$ cat config.mk
export PLATFORM = ihp-sg13g2
export DESIGN_NAME = seg_scan_decoder_flat
export DESIGN_NICKNAME = d
export VERILOG_FILES = /design/src/rtl/seg_scan_decoder_pkg.sv /design/src/rtl/seg_scan_decoder_if.sv /design/src/rtl/seg_scan_decoder_seg7.sv /design/src/rtl/seg_scan_decoder.sv /design/src/flat_wrapper.sv
export SDC_FILE = /design/constraint.sdc
export NUM_CORES = 1
export LEC_CHECK = 0
export BUFFER_PORTS_ARGS = -buffer_cell sg13g2_buf_1
export CAP_MARGIN = 10
export CORE_UTILIZATION = 43
export CTS_CLUSTER_DIAMETER = 50
export CTS_CLUSTER_SIZE = 4
export DETAILED_ROUTE_END_ITERATION = 16
export PLACE_DENSITY = 0.67
export SKIP_LAST_GASP = 1
export SYNTH_ARGS = -nofsm -noshare
export SYNTH_HDL_FRONTEND = slang
export SYNTH_SLANG_ARGS = --single-unit
export TNS_END_PERCENT = 20
$ cat constraint.sdc
create_clock -name CLK_1kHz -period 1.1 [get_ports CLK_1kHz]
set_input_delay 0 -clock CLK_1kHz [delete_from_list [all_inputs] [get_ports CLK_1kHz]]
set_output_delay 0 -clock CLK_1kHz [all_outputs]
set_load 0.01 [all_outputs]
$ cat src/rtl/seg_scan_decoder_pkg.sv
// Shared constants for the 7-segment scan-bus decoder: segment patterns, digit codes, FSM states.
// Used by seg7_to_code and seg_scan_decoder (optional STABLE_CHECK_EN mask lives here too).
package seg_scan_pkg;

    localparam logic [7:0] SEG_0     = 8'hFC;
    localparam logic [7:0] SEG_1     = 8'h60;
    localparam logic [7:0] SEG_2     = 8'hDA;
    localparam logic [7:0] SEG_3     = 8'hF2;
    localparam logic [7:0] SEG_4     = 8'h66;
    localparam logic [7:0] SEG_5     = 8'hB6;
    localparam logic [7:0] SEG_6     = 8'hBE;
    localparam logic [7:0] SEG_7     = 8'hE0;
    localparam logic [7:0] SEG_8     = 8'hFE;
    localparam logic [7:0] SEG_9     = 8'hF6;
    localparam logic [7:0] SEG_DASH  = 8'h02;
    localparam logic [7:0] SEG_BLANK = 8'h00;

    localparam logic [3:0] CODE_DASH  = 4'hA;
    localparam logic [3:0] CODE_BLANK = 4'hB;
    localparam logic [3:0] CODE_BAD   = 4'hF;

    localparam logic [31:0] DIGITS_RST  = 32'hBBBB_BBBB;
    // Slots 2 and 5 are the blinking separators and take no part in the stability compare.
    localparam logic [31:0] STABLE_MASK = 32'hFF0F_F0FF;

    typedef enum logic {
        HUNT    = 1'b0,
        COLLECT = 1'b1
    } state_t;

endpackage

$ cat src/rtl/seg_scan_decoder_if.sv
// Scan-bus bundle between the display driver side (master) and the decoder (slave).
interface seg_scan_decoder_if #(
    parameter int FRAME_CNT_W = 8
);
    logic [2:0]             sel_in;
    logic [7:0]             seg_in;
    logic [31:0]            digits_out;
    logic                   frame_valid;
    logic                   frame_bad;
    logic                   seq_err;
    logic [FRAME_CNT_W-1:0] frame_cnt;

    modport master (
        output sel_in, seg_in,
        input  digits_out, frame_valid, frame_bad, seq_err, frame_cnt
    );

    modport slave (
        input  sel_in, seg_in,
        output digits_out, frame_valid, frame_bad, seq_err, frame_cnt
    );
endinterface

$ cat src/rtl/seg_scan_decoder_seg7.sv
// seg7_to_code: combinational segment byte -> 4-bit digit code (0-9, A dash, B blank, F undecodable).
module seg7_to_code
    import seg_scan_pkg::*;
#(
    parameter int SEG_ACT_HIGH = 1
) (
    input  logic [7:0] i_seg,
    output logic [3:0] o_code
);
    logic [7:0] w_seg;

    assign w_seg = (SEG_ACT_HIGH != 0) ? i_seg : ~i_seg;

    // Digits ignore dp; dash and blank must match the whole byte.
    always_comb begin
        o_code = CODE_BAD;
        if (w_seg == SEG_DASH) begin
            o_code = CODE_DASH;
        end else if (w_seg == SEG_BLANK) begin
            o_code = CODE_BLANK;
        end else begin
            case (w_seg[7:1])
                SEG_0[7:1]: o_code = 4'h0;
                SEG_1[7:1]: o_code = 4'h1;
                SEG_2[7:1]: o_code = 4'h2;
                SEG_3[7:1]: o_code = 4'h3;
                SEG_4[7:1]: o_code = 4'h4;
                SEG_5[7:1]: o_code = 4'h5;
                SEG_6[7:1]: o_code = 4'h6;
                SEG_7[7:1]: o_code = 4'h7;
                SEG_8[7:1]: o_code = 4'h8;
                SEG_9[7:1]: o_code = 4'h9;
                default:    o_code = CODE_BAD;
            endcase
        end
    end
endmodule

$ cat src/rtl/seg_scan_decoder.sv
// seg_scan_decoder: samples the 8-slot scan bus, decodes slots and reassembles in-order frames.
// Optional macro STABLE_CHECK_EN: accept a frame only if its non-separator slots match the previous frame.
//
// state   | meaning
// HUNT    | waiting for slot 0 to start a frame
// COLLECT | storing slots in order, exp_idx is the next expected slot
module seg_scan_decoder
    import seg_scan_pkg::*;
#(
    parameter int SEG_ACT_HIGH = 1,
    parameter int FRAME_CNT_W  = 8
) (
    input  logic               CLK_1kHz,
    input  logic               reset,
    seg_scan_decoder_if.slave  bus
);
    logic                   r_smp_vld;
    logic [2:0]             r_sel_q;
    logic [7:0]             r_seg_q;
    logic [3:0]             w_code;

    state_t                 r_state;
    state_t                 w_state_nxt;
    logic [2:0]             r_exp_idx;
    logic [2:0]             w_exp_nxt;
    logic                   w_store;
    logic                   w_mismatch;
    logic                   w_last;

    logic [31:0]            r_slots;
    logic                   r_done;
    logic                   r_seq_pend;
    logic                   w_slots_bad;
    logic                   w_accept;

    logic [31:0]            r_digits;
    logic                   r_fv;
    logic                   r_bad;
    logic                   r_se;
    logic [FRAME_CNT_W-1:0] r_cnt;

    seg7_to_code #(.SEG_ACT_HIGH(SEG_ACT_HIGH)) u_dec (
        .i_seg  (r_seg_q),
        .o_code (w_code)
    );

    always_ff @(posedge CLK_1kHz or negedge reset) begin
        if (!reset) begin
            r_smp_vld <= 1'b0;
            r_sel_q   <= 3'd0;
            r_seg_q   <= 8'h00;
        end else begin
            r_smp_vld <= 1'b1;
            r_sel_q   <= bus.sel_in;
            r_seg_q   <= bus.seg_in;
        end
    end

    always_ff @(posedge CLK_1kHz or negedge reset) begin
        if (!reset) begin
            r_state   <= HUNT;
            r_exp_idx <= 3'd0;
        end else begin
            r_state   <= w_state_nxt;
            r_exp_idx <= w_exp_nxt;
        end
    end

    always_comb begin
        w_state_nxt = r_state;
        w_exp_nxt   = r_exp_idx;
        if (r_smp_vld) begin
            case (r_state)
                HUNT: begin
                    if (r_sel_q == 3'd0) begin
                        w_state_nxt = COLLECT;
                        w_exp_nxt   = 3'd1;
                    end
                end
                COLLECT: begin
                    if (r_sel_q == r_exp_idx) begin
                        w_exp_nxt = r_exp_idx + 3'd1;
                    end else if (r_sel_q == 3'd0) begin
                        w_exp_nxt = 3'd1;
                    end else begin
                        w_state_nxt = HUNT;
                        w_exp_nxt   = 3'd0;
                    end
                end
                default: begin
                    w_state_nxt = HUNT;
                    w_exp_nxt   = 3'd0;
                end
            endcase
        end
    end

    always_comb begin
        w_store    = 1'b0;
        w_mismatch = 1'b0;
        w_last     = 1'b0;
        if (r_smp_vld) begin
            if (r_state == HUNT) begin
                w_store = (r_sel_q == 3'd0);
            end else begin
                w_mismatch = (r_sel_q != r_exp_idx);
                w_store    = !w_mismatch || (r_sel_q == 3'd0);
                w_last     = !w_mismatch && (r_exp_idx == 3'd7);
            end
        end
    end

    always_comb begin
        w_slots_bad = 1'b0;
        for (int i = 0; i < 8; i++) begin
            w_slots_bad = w_slots_bad | (r_slots[4*i +: 4] == CODE_BAD);
        end
    end

`ifdef STABLE_CHECK_EN
    logic [31:0] r_ref;
    logic        r_ref_vld;

    always_ff @(posedge CLK_1kHz or negedge reset) begin
        if (!reset) begin
            r_ref     <= DIGITS_RST;
            r_ref_vld <= 1'b0;
        end else if (r_done) begin
            r_ref     <= r_slots;
            r_ref_vld <= 1'b1;
        end
    end

    assign w_accept = r_done && r_ref_vld &&
                      ((r_slots & STABLE_MASK) == (r_ref & STABLE_MASK));
`else
    assign w_accept = r_done;
`endif

    always_ff @(posedge CLK_1kHz or negedge reset) begin
        if (!reset) begin
            r_slots    <= DIGITS_RST;
            r_done     <= 1'b0;
            r_seq_pend <= 1'b0;
            r_digits   <= DIGITS_RST;
            r_fv       <= 1'b0;
            r_bad      <= 1'b0;
            r_se       <= 1'b0;
            r_cnt      <= '0;
        end else begin
            if (w_store) begin
                r_slots[{r_sel_q, 2'b00} +: 4] <= w_code;
            end
            r_done     <= w_last;
            // A break right after slot 7 would collide with frame_valid; push seq_err one cycle later.
            r_se       <= (w_mismatch && !r_done) || r_seq_pend;
            r_seq_pend <= w_mismatch && r_done;
            r_fv       <= w_accept;
            r_bad      <= w_accept && w_slots_bad;
            if (w_accept) begin
                r_digits <= r_slots;
                r_cnt    <= r_cnt + {{(FRAME_CNT_W-1){1'b0}}, 1'b1};
            end
        end
    end

    assign bus.digits_out  = r_digits;
    assign bus.frame_valid = r_fv;
    assign bus.frame_bad   = r_bad;
    assign bus.seq_err     = r_se;
    assign bus.frame_cnt   = r_cnt;
endmodule

$ cat src/flat_wrapper.sv
// flat-port wrapper written by rule: the top's interface ports become plain ports
module seg_scan_decoder_flat import seg_scan_pkg::*;
#(
    parameter int SEG_ACT_HIGH = 1,
    parameter int FRAME_CNT_W  = 8
)
  (CLK_1kHz, reset, bus_sel_in, bus_seg_in, bus_digits_out, bus_frame_valid, bus_frame_bad, bus_seq_err, bus_frame_cnt);
  seg_scan_decoder_if #(.FRAME_CNT_W(FRAME_CNT_W)) bus_i ();
  input  logic CLK_1kHz;
  input  logic reset;
  input wire logic [$bits(bus_i.sel_in)-1:0] bus_sel_in;
  input wire logic [$bits(bus_i.seg_in)-1:0] bus_seg_in;
  output wire logic [$bits(bus_i.digits_out)-1:0] bus_digits_out;
  output wire logic [$bits(bus_i.frame_valid)-1:0] bus_frame_valid;
  output wire logic [$bits(bus_i.frame_bad)-1:0] bus_frame_bad;
  output wire logic [$bits(bus_i.seq_err)-1:0] bus_seq_err;
  output wire logic [$bits(bus_i.frame_cnt)-1:0] bus_frame_cnt;
  assign bus_i.sel_in = bus_sel_in;
  assign bus_i.seg_in = bus_seg_in;
  assign bus_digits_out = bus_i.digits_out;
  assign bus_frame_valid = bus_i.frame_valid;
  assign bus_frame_bad = bus_i.frame_bad;
  assign bus_seq_err = bus_i.seq_err;
  assign bus_frame_cnt = bus_i.frame_cnt;
  seg_scan_decoder #(.SEG_ACT_HIGH(SEG_ACT_HIGH), .FRAME_CNT_W(FRAME_CNT_W)) u_core (.CLK_1kHz(CLK_1kHz), .reset(reset), .bus(bus_i));
endmodule
==> flow_summary.json, run 1 <==
{
  "cp.required_ns": 1.31,
  "syn_area_per_cell_um2": 20.5,
  "synth_commonest_cells": "dfrbpq_1 (93), inv_1 (45), mux2_1 (33), nand2_1 (33), o21ai_1 (28)",
  "synth_area_leaders": "dfrbpq_1 (64%), mux2_1 (8.4%), o21ai_1 (3.6%)",
  "worstSetupStartpoint": "u_core.r_seg_q[1]$_DFF_PN0_",
  "cts_sinks": 93,
  "clkSlewWorstSetupHoldPaths_ns": 0.04,
  "syn_area_um2": 7110,
  "syn2layout_area_growth_pct": 20.4,
  "rsz0062_at_grt": "true",
  "cp_top_family": "compound AO/OA/AOI/OAI gates",
  "die_w_um": 164,
  "drv_cap": 0,
  "final_nets": 497,
  "cts_tree": "done",
  "max_stage_delay_ns": 0.21,
  "min_path_type": "in2reg",
  "htreeDepth": 4,
  "status": "finished, violations left",
  "grtUsageTotal_pct": 6.13,
  "multi_input_area_um2": 2200,
  "yosys.cell_types.count": 31,
  "synth_fp_nets": 360,
  "yosys_warnings": 1,
  "ir_worst_vdd_mv": 10.4,
  "coreArea_um2": 16000,
  "die_area_um2": 26800,
  "relSlewSlack_pct": 91.1,
  "period_share_pct": 100,
  "cellLeakagePower_nw": 514,
  "path_class": "reg2reg",
  "drt_iter0_drc": 104,
  "period_minus_slack_ns": 1.10,
  "overflow": 0,
  "rr_endpoint": "u_core.r_slots[0]$_DFFE_PN1P_",
  "clock_latency_ns": 0.34,
  "yosysSeqAreaShare_pct": 64.1,
  "numCtsBuffers": 17,
  "fillCellCount": 856,
  "ys_ff_latch": 93,
  "wirelength_mm": 11.4,
  "io_buffer_count": 55,
  "cp.arrival_ns": 1.31,
  "wl_metal2_mm": 6.46,
  "placementRows": 33,
  "synth.most_common_cell": "dfrbpq_1",
  "root_buffer": "buf_4",
  "wl_metal4_um": 140,
  "diodes": 0,
  "dr_total_vias": 2736,
  "seq_area_um2": 4560,
  "synth_ff_type": "dfrbpq_1",
  "grt_pass1_wl_mm": 18.3,
  "drv_fanout": 1,
  "violations": "max-fanout violations, negative setup slack",
  "finalMaxSlewViolations": 0,
  "setup_ws_ns": -0.00343,
  "r2r_cells": 6,
  "cp_max_fo": 8,
  "dr_wl_metal3_mm": 4.84,
  "hpwl_mm": 8.52,
  "setup_violations": 1,
  "die_height_um": 164,
  "drive_above_1_share_pct": 10.3,
  "endpoint_kind": "flip-flop",
  "cp_num_buf_inv": 1,
  "post-route-drc-count": 0,
  "gp_congestion": 0.477,
  "synth.top_cell.area_share_pct": 64.1,
  "r2r_slack_ns": -0.003,
  "initial_core_util_pct": 44.5,
  "via_per_inst": 5.64,
  "wl_per_cell_um": 23.6,
  "holdPathEnd": "u_core.r_sel_q[1]$_DFF_PN0_",
  "ant_nets": 0,
  "yosysTopAreaCell": "dfrbpq_1",
  "fmax_mhz": 906,
  "worst_path_max_delay_cell": "a21o_2",
  "rr_startpoint": "u_core.r_seg_q[1]$_DFF_PN0_",
  "n_tap_cell": 0,
  "cp_cell_sequence": "buf_2 > nand3_1 > nor2_2 > a21oi_2 > a21o_2 > a22oi_1",
  "final_util_pct": 53.6,
  "grt_max_degree": 17,
  "num_io_pins": 56,
  "antenna_found_initial": 0,
  "dp_worst_setup_slack_ns": -0.0656,
  "skew_ns": 0.00457,
  "grt_pass1_vias": 2871,
  "dr.pass1.iters": 4,
  "critPathLaunchType": "flip-flop",
  "finalHoldViolations": 0,
  "synthCells": 347,
  "p_per_area_nw_per_um2": 811,
  "hold_path_depth": 2,
  "min-delay-start": "bus_sel_in[1]",
  "clockBufferDepth": 2,
  "tightest_slew_ns": 0.223
}
[layout make-up]
type	instances	area share, %
Sequential cell	93	53.3
Multi-Input combinational cell	194	25.7
Timing Repair Buffer	132	13.3
Clock buffer	17	4.58
Inverter	45	2.88
Clock inverter	3	0.191
Tie cell	1	0.0847
[registers in the layout (all words and copies together) (netlist names)]
register / count
u_core.bus.digits_out: 32
u_core.r_slots: 32
u_core.bus.frame_cnt: 8
u_core.r_seg_q: 8
u_core.r_exp_idx: 3
u_core.r_sel_q: 3
u_core.bus.frame_bad: 1
u_core.bus.frame_valid: 1
u_core.bus.seq_err: 1
u_core.r_done: 1
u_core.r_seq_pend: 1
u_core.r_smp_vld: 1
u_core.r_state: 1
[worst max-delay path by stage]
stage	to	depth (start not counted)
floorplan	u_core.r_slots[17]$_DFFE_PN1P_	6
global placement	u_core.r_slots[24]$_DFFE_PN1P_	5
detailed placement	u_core.r_slots[21]$_DFFE_PN1P_	7
CTS	u_core.r_slots[31]$_DFFE_PN1P_	8
global route	u_core.r_slots[21]$_DFFE_PN1P_	7
finish	u_core.r_slots[0]$_DFFE_PN1P_	6
[logic make-up (layout without fill, tap and decap cells)]
| kind of cell | Yosys count | count (layout) | share of synthesized area (%) |
|---|---|---|---|
| AND/OR/NAND/NOR | 104 | 104 | 13.2 |
| flip-flops | 93 | 93 | 64.1 |
| buffers and inverters | 59 | 197 | 5.64 |
| AO/OA/AOI/OAI | 45 | 45 | 6.12 |
| multiplexers | 33 | 33 | 8.42 |
| XOR/XNOR | 12 | 12 | 2.45 |
| other | 1 | 1 | 0.102 |
[power breakdown]
part           switching (mW)  total (mW)  internal, mW
Sequential             0.0548        4.74          4.69
Clock                   0.798        1.90          1.10
Combinational           0.159       0.298         0.140
Total                    1.01        6.95          5.93
[per-stage QoR]
step / power (mW) / setup TNS (ns) / hold WS, ns / std cells / instance area (µm²)
2_1_floorplan: 4.92 / -0.0631 / 0.0322 / 347 / 7110
3_3_place_gp: 5.05 / 0 / 0.0841 / 451 / 7890
3_5_place_dp: 5.06 / -0.762 / 0.0846 / 451 / 7890
4_1_cts: 6.99 / -0.000741 / 0.0984 / 484 / 8530
5_1_grt: 7.15 / -2.20 / 0.0828 / 485 / 8560
6_report: 6.95 / -0.00343 / 0.110 / 485 / 8560
[placed cells by master (no fill, tap or decap), drive strengths merged]
cell type / synthesis / layout
and4: 1 / 1
and2: 1 / 1
nand4: 5 / 5
nand3b: 1 / 1
tiehi: 1 / 1
xor2: 3 / 3
and3: 4 / 4
inv: 45 / 48
nand3: 12 / 12
o21ai: 28 / 28
a21o: 1 / 1
or2: 2 / 2
dlygate4sd3: 0 / 11
mux2: 33 / 33
dfrbpq: 93 / 93
nor2b: 6 / 6
nor3: 6 / 6
a22oi: 7 / 7
nor4: 15 / 15
xnor2: 9 / 9
a221oi: 1 / 1
nand2b: 1 / 1
nand2: 33 / 33
or4: 2 / 2
nor2: 15 / 15
a21oi: 8 / 8
buf: 14 / 138
[metal layers]
metal   vias up  GRT usage (%)  share of wire, %
Metal3       26           9.26                42
Metal5        -              0                 0
Metal2     1194           15.9                56
Metal4        0          0.154               1.2
Metal1     1516              -                 -
[what timing repair did]
item,4_1_cts,5_1_grt
pin swaps,5,2
hold buffers,11,0
hold endpoints to repair,11,0
setup endpoints to repair,25,33
setup buffers,2,1
gates resized for setup,10,6
(Power assumes the default switching activity.)
==> run 2: changes to the inputs <==
SETUP_SLACK_MARGIN = 0.02   (was unset)
==> flow_summary.json, run 2 (synthesized netlist as in run 1, its figures left out) <==
{
  "critPathLaunchType": "flip-flop",
  "num_io_pins": 56,
  "hold_ws_ns": 0.0818,
  "setup_ws_ns": -0.0148,
  "initial_core_util_pct": 44.5,
  "ant_nets": 0,
  "drv_fanout": 1,
  "grt_pass1_wl_mm": 18.4,
  "n_tap_cell": 0,
  "diodes": 0,
  "wl_metal4_um": 310,
  "status": "finished, violations left",
  "cellLeakagePower_nw": 506,
  "clock_latency_ns": 0.34,
  "min_path_type": "in2async",
  "finalMaxSlewViolations": 0,
  "dr.pass1.iters": 4,
  "stdcell_count": 487,
  "total_power_mw": 6.96,
  "wirelength_mm": 11.5,
  "cp_max_fo": 8,
  "clkSlewWorstSetupHoldPaths_ns": 0.03,
  "die_height_um": 164,
  "tightest_slew_ns": 0.287,
  "antenna_found_initial": 0,
  "setup_violations": 8,
  "finalHoldViolations": 0,
  "cp.arrival_ns": 1.33,
  "grtUsageTotal_pct": 6.15,
  "grt_pass1_vias": 2865,
  "r2r_slack_ns": -0.01,
  "die_area_um2": 26800,
  "numCtsBuffers": 17,
  "place_area_um2": 7980,
  "die_w_um": 164,
  "rsz0062_at_grt": "true",
  "drive_above_1_share_pct": 12.5,
  "period_share_pct": 101,
  "drv_cap": 0,
  "p_per_area_nw_per_um2": 801,
  "hpwl_mm": 8.69,
  "post-route-drc-count": 0,
  "cts_sinks": 93,
  "post-place-cells": 451,
  "fin_area_um2": 8680,
  "io_buffer_count": 55,
  "placementRows": 33,
  "final_nets": 499,
  "mostFrequentLayoutCell": "buf_1",
  "overflow": 0,
  "drt_iter0_drc": 170,
  "clockBufferDepth": 2,
  "mostFrequentLayoutCells": "buf_1 (97), dfrbpq_1 (87), inv_1 (48)",
  "root_buffer": "buf_4",
  "wl_metal2_mm": 6.37,
  "wl_per_cell_um": 23.6,
  "cts_tree": "done",
  "rr_endpoint": "u_core.r_slots[29]$_DFFE_PN1P_",
  "path_class": "reg2reg",
  "gp_congestion": 0.481,
  "rr_startpoint": "u_core.r_seg_q[1]$_DFF_PN0_",
  "cp.required_ns": 1.32,
  "ir_worst_vdd_mv": 5.45,
  "fillCellCount": 872,
  "dr_total_vias": 2800,
  "dp_worst_setup_slack_ns": -0.0703,
  "violations": "max-fanout violations, negative setup slack",
  "skew_ns": 0.00636,
  "r2r_cells": 6,
  "relSlewSlack_pct": 88.5,
  "grt_max_degree": 17,
  "coreArea_um2": 16000,
  "period_minus_slack_ns": 1.11,
  "endpoint_kind": "flip-flop",
  "fmax_mhz": 897,
  "dr_wl_metal3_mm": 4.82,
  "syn2layout_area_growth_pct": 22.1,
  "via_per_inst": 5.75,
  "htreeDepth": 4
}
-- run 2: through the flow --
stage,setup TNS (ns),util (%)
after CTS,-0.190,54.0
after global placement,-0.00414,49.9
after global routing,-2.76,54.3
final,-0.0788,54.3
after floorplan,0,-
after detailed placement,-0.997,49.9
-- run 2: area by class of cell --
cell class / instances / area, µm² / area share [%]
multi-input combinational: 194 / 2200 / 25.3
sequential: 93 / 4570 / 52.6
clock buffer: 17 / 392 / 4.51
inverter: 45 / 245 / 2.82
tie: 1 / 7.26 / 0.0836
timing repair buffer: 134 / 1260 / 14.5
clock inverter: 3 / 16.3 / 0.188
-- run 2: repair_timing --
| action | CTS | global route |
|---|---|---|
| hold buffers | 11 | 0 |
| endpoints found under the setup margin | 32 | 33 |
| pin swaps | 4 | 7 |
| endpoints found under the hold margin | 11 | 0 |
| resized for setup | 11 | 7 |
| setup buffers | 1 | 4 |
-- run 2: worst max-delay path: stages (launching register included) --
cell	delay (ns)
dfrbpq_1	0.17
nand3b_1	0.14
nor4_2	0.15
a221oi_1	0.17
a22oi_1	0.12
buf_4	0.14
mux2_1	0.10
-- run 2: worst max path at each step --
stage               slack, ns                        start  depth (start not counted)                             end
floorplan               0.003  u_core.r_sel_q[1]$_DFF_PN0_                          6  u_core.r_slots[11]$_DFFE_PN1P_
global placement       -0.004  u_core.r_seg_q[2]$_DFF_PN0_                          5   u_core.r_slots[0]$_DFFE_PN1P_
detailed placement      -0.07  u_core.r_seg_q[1]$_DFF_PN0_                          6  u_core.r_slots[29]$_DFFE_PN1P_
CTS                     -0.03  u_core.r_seg_q[1]$_DFF_PN0_                          6  u_core.r_slots[29]$_DFFE_PN1P_
global route            -0.13  u_core.r_seg_q[5]$_DFF_PN0_                          6  u_core.r_slots[29]$_DFFE_PN1P_
finish                  -0.01  u_core.r_seg_q[1]$_DFF_PN0_                          6  u_core.r_slots[29]$_DFFE_PN1P_
-- run 2: power breakdown --
part | internal (mW) | total, mW | switching (mW)
Combinational | 0.161 | 0.324 | 0.163
Sequential | 4.69 | 4.75 | 0.0564
Clock | 1.10 | 1.88 | 0.781
Total | 5.96 | 6.96 | 0.999
-- run 2: layer usage --
metal | share of wire, % | up-vias | track usage (%)
Metal5 | 0 | - | 0
Metal4 | 2.7 | 0 | 0
Metal3 | 42 | 59 | 9.25
Metal2 | 55 | 1222 | 16.1
Metal1 | - | 1519 | -
==> run 3: changes to the inputs <==
PLACE_DENSITY = unset   (was 0.67)
clock period = 1.3 ns   (was 1.1 ns; I/O delays follow)
==> flow_summary.json, run 3 (synthesized netlist as in run 1, its figures left out) <==
{
  "status": "finished, violations left",
  "violations": "max-fanout violations",
  "cp_cell_sequence": "or4_1 > nor4_1 > and2_1 > nor2_1 > a22oi_1",
  "hpwl_mm": 8.50,
  "critPathLaunchType": "flip-flop",
  "dr_wl_metal3_mm": 4.89,
  "overflow": 0,
  "clockBufferDepth": 2,
  "wirelength_mm": 11.2,
  "rsz0062_at_grt": "true",
  "post-route-drc-count": 0,
  "dr.pass1.iters": 4,
  "grt_pass1_wl_mm": 18.0,
  "endpoint_kind": "flip-flop",
  "drv_fanout": 1,
  "skew_ns": 0.00504,
  "seq_area_um2": 4560,
  "max_stage_delay_ns": 0.25,
  "wl_metal2_mm": 6.13,
  "final_util_pct": 52.3,
  "diodes": 0,
  "initial_core_util_pct": 44.5,
  "fillCellCount": 853,
  "grt_pass1_vias": 2816,
  "grtUsageTotal_pct": 6.01,
  "tightest_slew_ns": 0.322,
  "wl_metal4_um": 174,
  "die_area_um2": 26800,
  "die_height_um": 164,
  "ant_nets": 0,
  "clkSlewWorstSetupHoldPaths_ns": 0.03,
  "clock_latency_ns": 0.33,
  "final_nets": 477,
  "mostFrequentLayoutCell": "buf_1",
  "wl_per_cell_um": 24.1,
  "cts_tree": "done",
  "io_buffer_count": 55,
  "drv_cap": 0,
  "period_minus_slack_ns": 1.20,
  "min_path_type": "in2async",
  "setup_ws_ns": 0.0975,
  "antenna_found_initial": 0,
  "finalMaxSlewViolations": 0,
  "gp_congestion": 0.498,
  "grt_max_degree": 17,
  "coreArea_um2": 16000,
  "cp.required_ns": 1.51,
  "drive_above_1_share_pct": 6.45,
  "ir_worst_vdd_mv": 8.32,
  "worst_path_max_delay_cell": "or4_1",
  "cp_top_family": "simple AND/OR/NAND/NOR gates",
  "syn2layout_area_growth_pct": 17.6,
  "p_per_area_nw_per_um2": 701,
  "cts_sinks": 93,
  "num_io_pins": 56,
  "cp_max_fo": 8,
  "drt_iter0_drc": 135,
  "root_buffer": "buf_4",
  "finalHoldViolations": 0,
  "dr_total_vias": 2680,
  "placementRows": 33,
  "via_per_inst": 5.76,
  "cellLeakagePower_nw": 528,
  "mostFrequentLayoutCells": "buf_1 (95), dfrbpq_1 (90), inv_1 (48)",
  "multi_input_area_um2": 2160,
  "cp.arrival_ns": 1.41,
  "fmax_mhz": 832,
  "setup_violations": 0,
  "relSlewSlack_pct": 87.2,
  "die_w_um": 164,
  "cp_num_buf_inv": 0,
  "period_share_pct": 92.5,
  "topRoutingLayerUsed": "Metal4",
  "path_class": "reg2reg",
  "numCtsBuffers": 17,
  "dp_worst_setup_slack_ns": 0.0800,
  "htreeDepth": 4,
  "n_tap_cell": 0
}
-- run 3: repair_timing --
action	CTS	global route
hold buffers	11	0
setup buffers	0	4
endpoints found under the hold margin	11	0
setup endpoints to repair	0	31
resized for setup	0	5
-- run 3: path summary, 6_finish.rpt --
| kind | startpoint | to | slack (ns) | cells past startpoint |
|---|---|---|---|---|
| setup / recovery | u_core.r_seg_q[7]$_DFF_PN0_ | u_core.r_slots[16]$_DFFE_PN1P_ | 0.1 | 5 |
| hold / removal | reset | u_core.r_slots[20]$_DFFE_PN1P_ | 0.02 | 1 |
| setup reg to reg | u_core.r_seg_q[7]$_DFF_PN0_ | u_core.r_slots[16]$_DFFE_PN1P_ | 0.1 | 5 |
| hold reg to reg | u_core.bus.frame_cnt[7]$_DFFE_PN0P_ | u_core.bus.frame_cnt[7]$_DFFE_PN0P_ | 0.28 | 1 |
| max in group asynchronous | reset | u_core.bus.frame_cnt[2]$_DFFE_PN0P_ | 0.85 | 3 |
| min in group CLK_1kHz | bus_seg_in[0] | u_core.r_seg_q[0]$_DFF_PN0_ | 0.12 | 2 |
-- run 3: per-stage QoR --
stage	cell area, µm²	cells	hold slack (ns)	setup TNS, ns	power [mW]
floorplan	7110	347	0.0322	0	4.17
global placement	7700	430	0.0840	0	4.26
detailed placement	7700	430	0.0840	0	4.27
CTS	8290	461	0.0183	0	5.90
global route	8360	465	0.0312	-0.126	6.04
finish	8360	465	0.0198	0	5.86
-- run 3: routing by layer --
metal | global-route usage [%] | vias to the layer above
Metal5 | 0 | -
Metal4 | 0 | 0
Metal3 | 9.69 | 29
Metal2 | 14.9 | 1176
Metal1 | - | 1475
-- run 3: report_power, final --
part / switching (mW) / internal [mW]
clock: 0.673 / 0.934
sequential: 0.0529 / 3.97
combinational: 0.126 / 0.109
total: 0.851 / 5.01
-- run 3: final cells by class --
| cell class | count | share of cell area [%] |
|---|---|---|
| Inverter | 45 | 2.93 |
| Tie cell | 1 | 0.0868 |
| Timing Repair Buffer | 112 | 11.7 |
| Clock inverter | 3 | 0.195 |
| Clock buffer | 17 | 4.69 |
| Sequential cell | 93 | 54.6 |
| Multi-Input combinational cell | 194 | 25.8 |
-- run 3: worst register-to-register path: stages, from the launching register on --
cell,delay [ns]
dfrbpq_1,0.23
or4_1,0.25
nor4_1,0.20
and2_1,0.25
nor2_1,0.08
a22oi_1,0.08
